`config.mk`:
```
export PLATFORM = ihp-sg13g2
export DESIGN_NAME = fifo_syn
export DESIGN_NICKNAME = d
export VERILOG_FILES = /design/src/rtl/fifo_syn_pkg.sv /design/src/rtl/fifo_syn_dual_port_ram.sv /design/src/rtl/fifo_syn.sv
export SDC_FILE = /design/constraint.sdc
export NUM_CORES = 1
export LEC_CHECK = 0
export ABC_AREA = 1
export BUFFER_PORTS_ARGS = -buffer_cell sg13g2_buf_2
export CORE_MARGIN = 22
export CORE_UTILIZATION = 43
export DETAILED_ROUTE_END_ITERATION = 10
export PLACE_DENSITY = 0.66
export SYNTH_ARGS = -nofsm -noshare
export SYNTH_HDL_FRONTEND = slang
export SYNTH_HIERARCHICAL = 1
export SYNTH_SLANG_ARGS = --single-unit
```
`constraint.sdc`:
```
create_clock -name clk -period 1.2 [get_ports clk]
set_clock_uncertainty 0.15 [all_clocks]
set_input_delay 0.18 -clock clk [delete_from_list [all_inputs] [get_ports clk]]
set_output_delay 0.18 -clock clk [all_outputs]
set_load 0.01 [all_outputs]
```
`src/rtl/fifo_syn_pkg.sv`:
```
// Shared constants and helpers for the synchronous FIFO.
// Holds the read-mode selectors and an elaboration-time log2 helper.
package fifo_syn_pkg;

   localparam int unsigned FWFT_OFF = 32'd0;
   localparam int unsigned FWFT_ON  = 32'd1;

   // Smallest n such that 2^n >= value.
   function automatic int unsigned clog2(input int unsigned value);
      int unsigned result;
      result = 32'd0;
      while ((64'd1 << result) < 64'(value)) begin
         result = result + 32'd1;
      end
      return result;
   endfunction

endpackage

```
`src/rtl/fifo_syn_dual_port_ram.sv`:
```
// Storage array for fifo_syn: one clocked write port and an asynchronous read port.
// Contents are intentionally never reset.
module dual_port_ram
   import fifo_syn_pkg::*;
#(
   parameter int unsigned DATA_WIDTH = 8,
   parameter int unsigned ADDR_WIDTH = 3
) (
   input  logic                  clk,
   input  logic                  w_en,
   input  logic [ADDR_WIDTH-1:0] w_addr,
   input  logic [DATA_WIDTH-1:0] w_data,
   input  logic [ADDR_WIDTH-1:0] r_addr,
   output logic [DATA_WIDTH-1:0] r_data
);

   localparam int unsigned DEPTH = 32'd1 << ADDR_WIDTH;

   logic [DATA_WIDTH-1:0] mem_q [DEPTH];

   always_ff @(posedge clk) begin
      if (w_en) begin
         mem_q[w_addr] <= w_data;
      end
   end

   assign r_data = mem_q[r_addr];

endmodule

```
`src/rtl/fifo_syn.sv`:
```
// Single-clock FIFO with level flags, sticky error flags and selectable
// standard or first-word-fall-through read behaviour.
module fifo_syn
   import fifo_syn_pkg::*;
#(
   parameter int unsigned DATA_WIDTH    = 8,
   parameter int unsigned ADDR_WIDTH    = 3,
   parameter int unsigned AFULL_THRESH  = (32'd1 << ADDR_WIDTH) - 32'd2,
   parameter int unsigned AEMPTY_THRESH = 1,
   parameter int unsigned FWFT          = FWFT_OFF
) (
   input  logic                  clk,
   input  logic                  rst,
   input  logic                  clr,
   input  logic                  w_en,
   input  logic [DATA_WIDTH-1:0] w_data,
   input  logic                  r_en,
   output logic [DATA_WIDTH-1:0] r_data,
   output logic                  r_valid,
   output logic                  full,
   output logic                  empty,
   output logic                  almost_full,
   output logic                  almost_empty,
   output logic [ADDR_WIDTH:0]   count,
   output logic                  overflow,
   output logic                  underflow
);

   localparam int unsigned DEPTH = 32'd1 << ADDR_WIDTH;
   localparam int unsigned PTR_W = clog2(DEPTH) + 32'd1;

   localparam logic [PTR_W-1:0] DEPTH_LVL  = PTR_W'(DEPTH);
   localparam logic [PTR_W-1:0] AFULL_LVL  = PTR_W'(AFULL_THRESH);
   localparam logic [PTR_W-1:0] AEMPTY_LVL = PTR_W'(AEMPTY_THRESH);

   logic [PTR_W-1:0] wr_ptr_q, wr_ptr_d;
   logic [PTR_W-1:0] rd_ptr_q, rd_ptr_d;
   logic [PTR_W-1:0] count_q, count_d;
   logic             full_q, full_d;
   logic             empty_q, empty_d;
   logic             afull_q, afull_d;
   logic             aempty_q, aempty_d;
   logic             overflow_q, overflow_d;
   logic             underflow_q, underflow_d;

   logic                  wa_c;
   logic                  ra_c;
   logic                  ram_we_c;
   logic [DATA_WIDTH-1:0] ram_rd_data;

   // Acceptance: a pop frees a slot, so a write to a full FIFO still lands
   // when paired with a read.
   always_comb begin
      ra_c     = r_en & ~empty_q;
      wa_c     = w_en & (~full_q | ra_c);
      ram_we_c = wa_c & ~clr;
   end

   // Pointer, occupancy and sticky-flag update; flush beats any request.
   always_comb begin
      wr_ptr_d    = wr_ptr_q;
      rd_ptr_d    = rd_ptr_q;
      count_d     = count_q;
      overflow_d  = overflow_q;
      underflow_d = underflow_q;

      if (clr) begin
         wr_ptr_d    = '0;
         rd_ptr_d    = '0;
         count_d     = '0;
         overflow_d  = 1'b0;
         underflow_d = 1'b0;
      end else begin
         if (wa_c) begin
            wr_ptr_d = wr_ptr_q + PTR_W'(1);
         end
         if (ra_c) begin
            rd_ptr_d = rd_ptr_q + PTR_W'(1);
         end
         unique case ({wa_c, ra_c})
            2'b10:   count_d = count_q + PTR_W'(1);
            2'b01:   count_d = count_q - PTR_W'(1);
            default: count_d = count_q;
         endcase
         overflow_d  = overflow_q  | (w_en & ~wa_c);
         underflow_d = underflow_q | (r_en & empty_q);
      end
   end

   // Flags are registered alongside count so they always agree with it.
   always_comb begin
      full_d   = (count_d == DEPTH_LVL);
      empty_d  = (count_d == '0);
      afull_d  = (count_d >= AFULL_LVL);
      aempty_d = (count_d <= AEMPTY_LVL);
   end

   always_ff @(posedge clk) begin
      if (rst) begin
         wr_ptr_q    <= '0;
         rd_ptr_q    <= '0;
         count_q     <= '0;
         full_q      <= 1'b0;
         empty_q     <= 1'b1;
         afull_q     <= 1'b0;
         aempty_q    <= 1'b1;
         overflow_q  <= 1'b0;
         underflow_q <= 1'b0;
      end else begin
         wr_ptr_q    <= wr_ptr_d;
         rd_ptr_q    <= rd_ptr_d;
         count_q     <= count_d;
         full_q      <= full_d;
         empty_q     <= empty_d;
         afull_q     <= afull_d;
         aempty_q    <= aempty_d;
         overflow_q  <= overflow_d;
         underflow_q <= underflow_d;
      end
   end

   dual_port_ram #(
      .DATA_WIDTH (DATA_WIDTH),
      .ADDR_WIDTH (ADDR_WIDTH)
   ) u_ram (
      .clk    (clk),
      .w_en   (ram_we_c),
      .w_addr (wr_ptr_q[ADDR_WIDTH-1:0]),
      .w_data (w_data),
      .r_addr (rd_ptr_q[ADDR_WIDTH-1:0]),
      .r_data (ram_rd_data)
   );

   assign full         = full_q;
   assign empty        = empty_q;
   assign almost_full  = afull_q;
   assign almost_empty = aempty_q;
   assign count        = count_q;
   assign overflow     = overflow_q;
   assign underflow    = underflow_q;

   generate
      if (FWFT == FWFT_ON) begin : g_fwft
         // Head word is always presented; a read simply advances past it.
         assign r_data  = ram_rd_data;
         assign r_valid = ~empty_q;
      end else begin : g_std
         logic [DATA_WIDTH-1:0] r_data_q, r_data_d;
         logic                  r_valid_q, r_valid_d;

         always_comb begin
            r_data_d  = r_data_q;
            r_valid_d = 1'b0;
            if (!clr && ra_c) begin
               r_data_d  = ram_rd_data;
               r_valid_d = 1'b1;
            end
         end

         always_ff @(posedge clk) begin
            if (rst) begin
               r_data_q  <= '0;
               r_valid_q <= 1'b0;
            end else begin
               r_data_q  <= r_data_d;
               r_valid_q <= r_valid_d;
            end
         end

         assign r_data  = r_data_q;
         assign r_valid = r_valid_q;
      end
   endgenerate

endmodule

```
==> results of run 1 <==
## logic make-up after synthesis
group | after synthesis
xor+xnor | 2
compound gates | 99
simple gates | 271
flops | 89
other cells | 2
buf+inv | 106
## placed cells by master (no fill, tap or decap), drive strengths merged
cell and n:
o21ai 58, dlygate4sd3 11, nand2 162, a21oi 41
tiehi 89, nor3 10, inv 91, dfrbpq 89
nor2b 14, nand2b 18, buf 137, and2 1
nor2 39, nand3 26, nand4 1, xnor2 2
## per-layer routing
metal | global-route usage [%] | up-vias | wire [µm]
Metal2 | 17.6 | 1770 | 9620
Metal5 | 0 | - | 0
Metal4 | 0 | 0 | 405
Metal3 | 9.79 | 68 | 6510
Metal1 | - | 2191 | -
## final timing paths
check | end | slack (ns) | cells after the start
max | u_ram/mem_q[6][2] | -0.10 | 9
min | u_ram/mem_q[3][4] | 0.05 | 3
max reg2reg | u_ram/mem_q[6][2] | -0.10 | 9
min reg2reg | u_ram/mem_q[0][7] | 0.14 | 2
## power by group through the flow
| stage | sequential, mW | combinational [mW] | clock [mW] |
|---|---|---|---|
| floorplan | 4.32 | 0.333 | 0 |
| global placement | 4.33 | 0.516 | 0 |
| detailed placement | 4.33 | 0.529 | 0 |
| CTS | 4.29 | 0.576 | 1.81 |
| global route | 4.31 | 0.751 | 1.92 |
| finish | 4.30 | 0.671 | 1.77 |
## registers in the layout, summed over array words and instances (netlist names)
register	flops
underflow	1
wr_ptr_q	3
u_ram/mem_q	64
empty	1
r_valid	1
count	4
almost_full	1
r_data	8
overflow	1
rd_ptr_q	3
full	1
almost_empty	1
## cell type report
| cell class | count | area share (%) |
|---|---|---|
| Clock buffer | 17 | 3.45 |
| Clock inverter | 7 | 0.336 |
| Inverter | 84 | 4.24 |
| Multi-Input combinational cell | 372 | 31.0 |
| Sequential cell | 89 | 38.5 |
| Tie cell | 89 | 5.69 |
| Timing Repair Buffer | 131 | 16.8 |
## metrics by stage
stage               cells  power, mW  worst slack, ns  hold WS [ns]  setup TNS [ns]
floorplan             656       4.65          -0.0260        0.0859          -0.539
CTS                   784       6.68          -0.0880        0.0192           -3.55
finish                789       6.74           -0.103        0.0489           -4.18
global placement      740       4.84           -0.130         0.126           -5.71
global route          789       6.98           -0.190        0.0328           -8.80
detailed placement    740       4.86           -0.149         0.128           -7.67
## timing repair
item                                    4_1_cts  5_1_grt
gates resized for setup                      64       90
endpoints found under the hold margin        15        0
endpoints found under the setup margin       76       79
pin swaps                                    12       40
hold buffers                                 11        0
setup buffers                                10        6
## critical path, cell delays in order, from the launching register on
cell      delay [ns]
dfrbpq_2        0.20
inv_2           0.03
nand2_2         0.06
a21oi_2         0.08
and2_1          0.12
nor2b_2         0.14
buf_1           0.10
nand2b_2        0.10
buf_2           0.11
o21ai_1         0.08
==> flow_metrics.env, run 1 <==
export IMPL_setup_viol=71
export IMPL_wl_per_cell_um=21.0
export IMPL_cts_root_buffer="buf_4"
export IMPL_utilization_pct=60.5
export IMPL_clk_pin_slew_ns=0.03
export IMPL_overflow=0
export IMPL_violations="max-fanout violations, negative setup slack"
export IMPL_io_pins=32
export IMPL_critPathLaunchType="register"
export IMPL_grt_antenna_before_repair=0
export IMPL_synth_xor_area_share_pct=0.353
export IMPL_drv_slew=0
export IMPL_grt_pass1_wl_um=25300
export IMPL_cellPowerDensity_nw_per_um2=594
export IMPL_synthTopCellsByCount="nand2_1, dfrbpq_1, inv_1"
export IMPL_core_rowCount=36
export IMPL_route_detailed_drc=0
export IMPL_drt_wl_total_um=16500
export IMPL_p_seq_share_pct=63.8
export IMPL_relSlewSlack_pct=89.6
export IMPL_n_tap_cell=0
export IMPL_synthSimpleGateAreaFrac_pct=26.2
export IMPL_synth_mux_area_share_pct=0
export IMPL_initial_utilization_pct=43.9
export IMPL_postPlaceCellArea_um2=9730
export IMPL_synth_cell_types=26
export IMPL_crit_required_ns=1.25
export IMPL_drv_cap=0
export IMPL_timing_final_crit_share_pct=109
export IMPL_hold_class="in2reg"
export IMPL_synth_largest_area_cell="dfrbpq_1"
export IMPL_nets=797
export IMPL_ant_nets=0
export IMPL_power_internal_mw=5.53
export IMPL_grt_pass1_vias=4026
export IMPL_place_gp_congestion=0.521
export IMPL_avgViaCountPerCell=5.11
export IMPL_syn_to_final_growth_pct=38.0
export IMPL_ys_ff_latch=89
export IMPL_syn_inst=569
export IMPL_peakVddDrop_v=0.0143
export IMPL_grt_total_usage_pct=6.61
export IMPL_drt_iter0_drc=190
export IMPL_drt_pre_antenna_iters=4
export IMPL_diodes=0
export IMPL_sw_frac_of_total_pct=17.9
export IMPL_dieArea_um2=33200
export IMPL_crit_path_end_kind="register"
export IMPL_yosys_area_top_type_share_pct=53.0
export IMPL_numCtsBuffers=17
export IMPL_cts_tree="done"
export IMPL_final_hold_viol_count=0
export IMPL_pwr_share_comb_pct=10.0
export IMPL_layout_setup_ws_ns=-0.103
export IMPL_outcome="finished with violations"
export IMPL_syn_cell_area_um2=8220
export IMPL_grt_setup_unrepaired="true"
export IMPL_syn_area_per_cell_um2=14.4
export IMPL_synthFlopType="dfrbpq_1"
export IMPL_cp_startpoint="empty"
export IMPL_timing_fmax_mhz=767
export IMPL_drive_gt1_share_pct=28.9
export IMPL_synth_area_leaders="dfrbpq_1, nand2_1, o21ai_1"
export IMPL_clk_path_buf_depth=2
export IMPL_die_x_um=182
export IMPL_switchingPower_mw=1.20
export IMPL_yosysSeqAreaShare_pct=53.0
export IMPL_htree_levels=4
export IMPL_worstHoldStart="w_data[4]"
export IMPL_power_frac_clock_pct=26.3
export IMPL_clk_latency_ns=0.34
export IMPL_grt_max_degree=17
export IMPL_min_period_ns=1.30
export IMPL_fin_area_um2=11300
export IMPL_cts_sink_count=89
export IMPL_yosys_warnings=4
export IMPL_synth_most_common_cell="nand2_1"
export IMPL_crit_type="reg2reg"
export IMPL_synth_comb_area_leader="simple AND/OR/NAND/NOR gates"
export IMPL_vias=4029
export IMPL_p_leak_nw=546
export IMPL_portBuffers=31
export IMPL_drv_fanout=1
export IMPL_hpwlAfterDp_um=12100
export IMPL_seqCellArea_um2=4370
export IMPL_critical_path_arrival_ns=1.35
export IMPL_multi_input_area_um2=3510
export IMPL_synth_compound_area_share_pct=11.1
export IMPL_r2r_start="empty"
export IMPL_fill_cells=979
export IMPL_core_um2=18700
export IMPL_tightest_slew_ns=0.261
export IMPL_die_h_um=182
export IMPL_cp_max_fo=4
(Power assumes the default switching activity.)
==> inputs of run 2 (changes only) <==
--- a/config.mk
+++ b/config.mk
@@ -10,7 +10,7 @@
 export CORE_MARGIN = 22
 export CORE_UTILIZATION = 43
 export DETAILED_ROUTE_END_ITERATION = 10
-export PLACE_DENSITY = 0.66
+export PLACE_DENSITY = 0.64
 export SYNTH_ARGS = -nofsm -noshare
 export SYNTH_HDL_FRONTEND = slang
 export SYNTH_HIERARCHICAL = 1
==> constraint.sdc (replaced) <==
create_clock -name clk -period 1.3 [get_ports clk]
set_clock_uncertainty 0.15 [all_clocks]
set_input_delay 0.195 -clock clk [delete_from_list [all_inputs] [get_ports clk]]
set_output_delay 0.195 -clock clk [all_outputs]
set_load 0.01 [all_outputs]
==> flow_metrics.env, run 2 (synthesis gave the netlist of run 1 again) <==
export IMPL_wl_per_cell_um=19.5
export IMPL_slowest_delay_ns=0.20
export IMPL_cts_tree="done"
export IMPL_route_detailed_drc=0
export IMPL_final_cell_mix="nand2_1, inv_1, tiehi"
export IMPL_core_um2=18700
export IMPL_use_metal3_pct=9.78
export IMPL_drv_cap=0
export IMPL_relSlewSlack_pct=91.2
export IMPL_tightest_slew_ns=0.222
export IMPL_clk_path_buf_depth=2
export IMPL_fin_area_um2=10500
export IMPL_final_hold_viol_count=0
export IMPL_grt_setup_unrepaired="true"
export IMPL_violations="max-fanout violations, negative setup slack"
export IMPL_outcome="finished with violations"
export IMPL_syn_to_final_growth_pct=27.3
export IMPL_grt_pass1_wl_um=23900
export IMPL_grt_use_metal4_pct=0.176
export IMPL_diodes=0
export IMPL_timing_final_crit_share_pct=112
export IMPL_use_metal2_pct=15.7
export IMPL_p_leak_nw=570
export IMPL_nets=783
export IMPL_gr_max_usage_layer="Metal2"
export IMPL_crit_path_end_kind="register"
export IMPL_peakVddDrop_v=0.00932
export IMPL_utilization_pct=55.8
export IMPL_cp_top_family="simple AND/OR/NAND/NOR gates"
export IMPL_crit_chain="buf_8 -> nor3_2 -> xnor2_1 -> nand3_1 -> nand3_1 -> nand3_1 -> buf_2 -> nand2_2"
export IMPL_r2r_start="empty"
export IMPL_finalNonFillerCells=775
export IMPL_layout_commonest_cell="nand2_1"
export IMPL_drive_gt1_share_pct=16.8
export IMPL_p_seq_share_pct=64.6
export IMPL_crit_required_ns=1.37
export IMPL_drt_wl_total_um=15100
export IMPL_crit_top_cell="nand3_1"
export IMPL_die_h_um=182
export IMPL_hpwlAfterDp_um=11400
export IMPL_cp_max_fo=5
export IMPL_power_frac_clock_pct=26.6
export IMPL_postPlaceCellArea_um2=9480
export IMPL_critPathLaunchType="register"
export IMPL_crit_type="reg2reg"
export IMPL_worst_path_buf_inv=2
export IMPL_drv_slew=0
export IMPL_timing_fmax_mhz=686
export IMPL_clk_latency_ns=0.34
export IMPL_grt_total_usage_pct=6.23
export IMPL_critical_path_arrival_ns=1.53
export IMPL_portBuffers=31
export IMPL_switchingPower_mw=1.06
export IMPL_drv_fanout=1
export IMPL_htree_levels=4
export IMPL_largest_reg_flops=64
export IMPL_dieArea_um2=33200
export IMPL_dpl_cell_count=720
export IMPL_min_period_ns=1.46
export IMPL_cp_startpoint="empty"
export IMPL_hold_class="in2reg"
export IMPL_n_tap_cell=0
export IMPL_cts_root_buffer="buf_4"
export IMPL_place_gp_congestion=0.508
export IMPL_cts_sink_count=89
export IMPL_drt_iter0_drc=139
export IMPL_grt_antenna_before_repair=0
export IMPL_pwr_share_comb_pct=8.8
export IMPL_setup_viol=29
export IMPL_regMostFlops="u_ram/mem_q"
export IMPL_power_internal_mw=5.07
export IMPL_grt_max_degree=17
export IMPL_drt_pre_antenna_iters=4
export IMPL_vias=3927
export IMPL_grt_pass1_vias=3938
export IMPL_initial_utilization_pct=43.9
export IMPL_cellPowerDensity_nw_per_um2=586
export IMPL_ant_nets=0
export IMPL_worstHoldStart="clr"
export IMPL_io_pins=32
export IMPL_overflow=0
export IMPL_sw_frac_of_total_pct=17.3
export IMPL_die_x_um=182
export IMPL_avgViaCountPerCell=5.07
export IMPL_core_rowCount=36
export IMPL_layout_setup_ws_ns=-0.158
export IMPL_clk_pin_slew_ns=0.03
export IMPL_crit_path_top_delay_cell="dfrbpq_2"
export IMPL_numCtsBuffers=17
==> run 2: worst paths after layout <==
path                       to  slack [ns]  cells past startpoint
hold reg to reg     r_data[5]        0.14                      2
setup reg to reg  almost_full       -0.16                      8
hold / removal    almost_full        0.03                      6
setup / recovery  almost_full       -0.16                      8
==> run 2: cell type report <==
| type | instances | area, µm² |
|---|---|---|
| clock buffers | 17 | 392 |
| flip-flops and latches | 89 | 4370 |
| inverters | 84 | 464 |
| fillers | 1072 | 8280 |
| repair buffers | 117 | 1390 |
| clock inverters | 7 | 38.1 |
| multi-input cells | 372 | 3170 |
| tie cells | 89 | 646 |
==> run 2: per-layer routing <==
layer / routed length, µm / up-vias / part of all wire [%]
Metal2: 8210 / 1708 / 54
Metal1: - / 2153 / -
Metal5: 28 / - / 0.19
Metal4: 410 / 2 / 2.7
Metal3: 6420 / 64 / 43
==> run 2: repair_timing <==
action / in CTS / in global routing
pin swaps: 7 / 13
resized for setup: 12 / 31
setup buffers: 10 / 8
hold buffers: 10 / 3
endpoints found under the hold margin: 15 / 3
endpoints found under the setup margin: 42 / 76
==> run 2: metrics by stage <==
stage          setup WS (ns)  hold WS (ns)  total power, mW  setup TNS [ns]
2_1_floorplan        0.00829         0.101             4.29               0
3_3_place_gp          -0.161         0.127             4.46           -1.99
3_5_place_dp          -0.161         0.130             4.47           -3.26
4_1_cts              -0.0450       -0.0730             6.16          -0.229
5_1_grt               -0.227        0.0241             6.36           -6.01
6_report              -0.158        0.0338             6.13           -1.12
==> run 2: power groups by stage <==
stage / sequential (mW) / combinational, mW / clock (mW)
after floorplan: 3.99 / 0.306 / 0
after global placement: 4.00 / 0.459 / 0
after detailed placement: 4.00 / 0.470 / 0
after CTS: 3.96 / 0.508 / 1.69
after global routing: 3.97 / 0.610 / 1.78
final: 3.96 / 0.538 / 1.63
==> run 2: worst min-delay path: cells and delay by family <==
kind                   cells  cell delay, ns
AND/OR/NAND/NOR            2            0.09
AO/OA/AOI/OAI              2            0.08
buffers and inverters      2            0.12
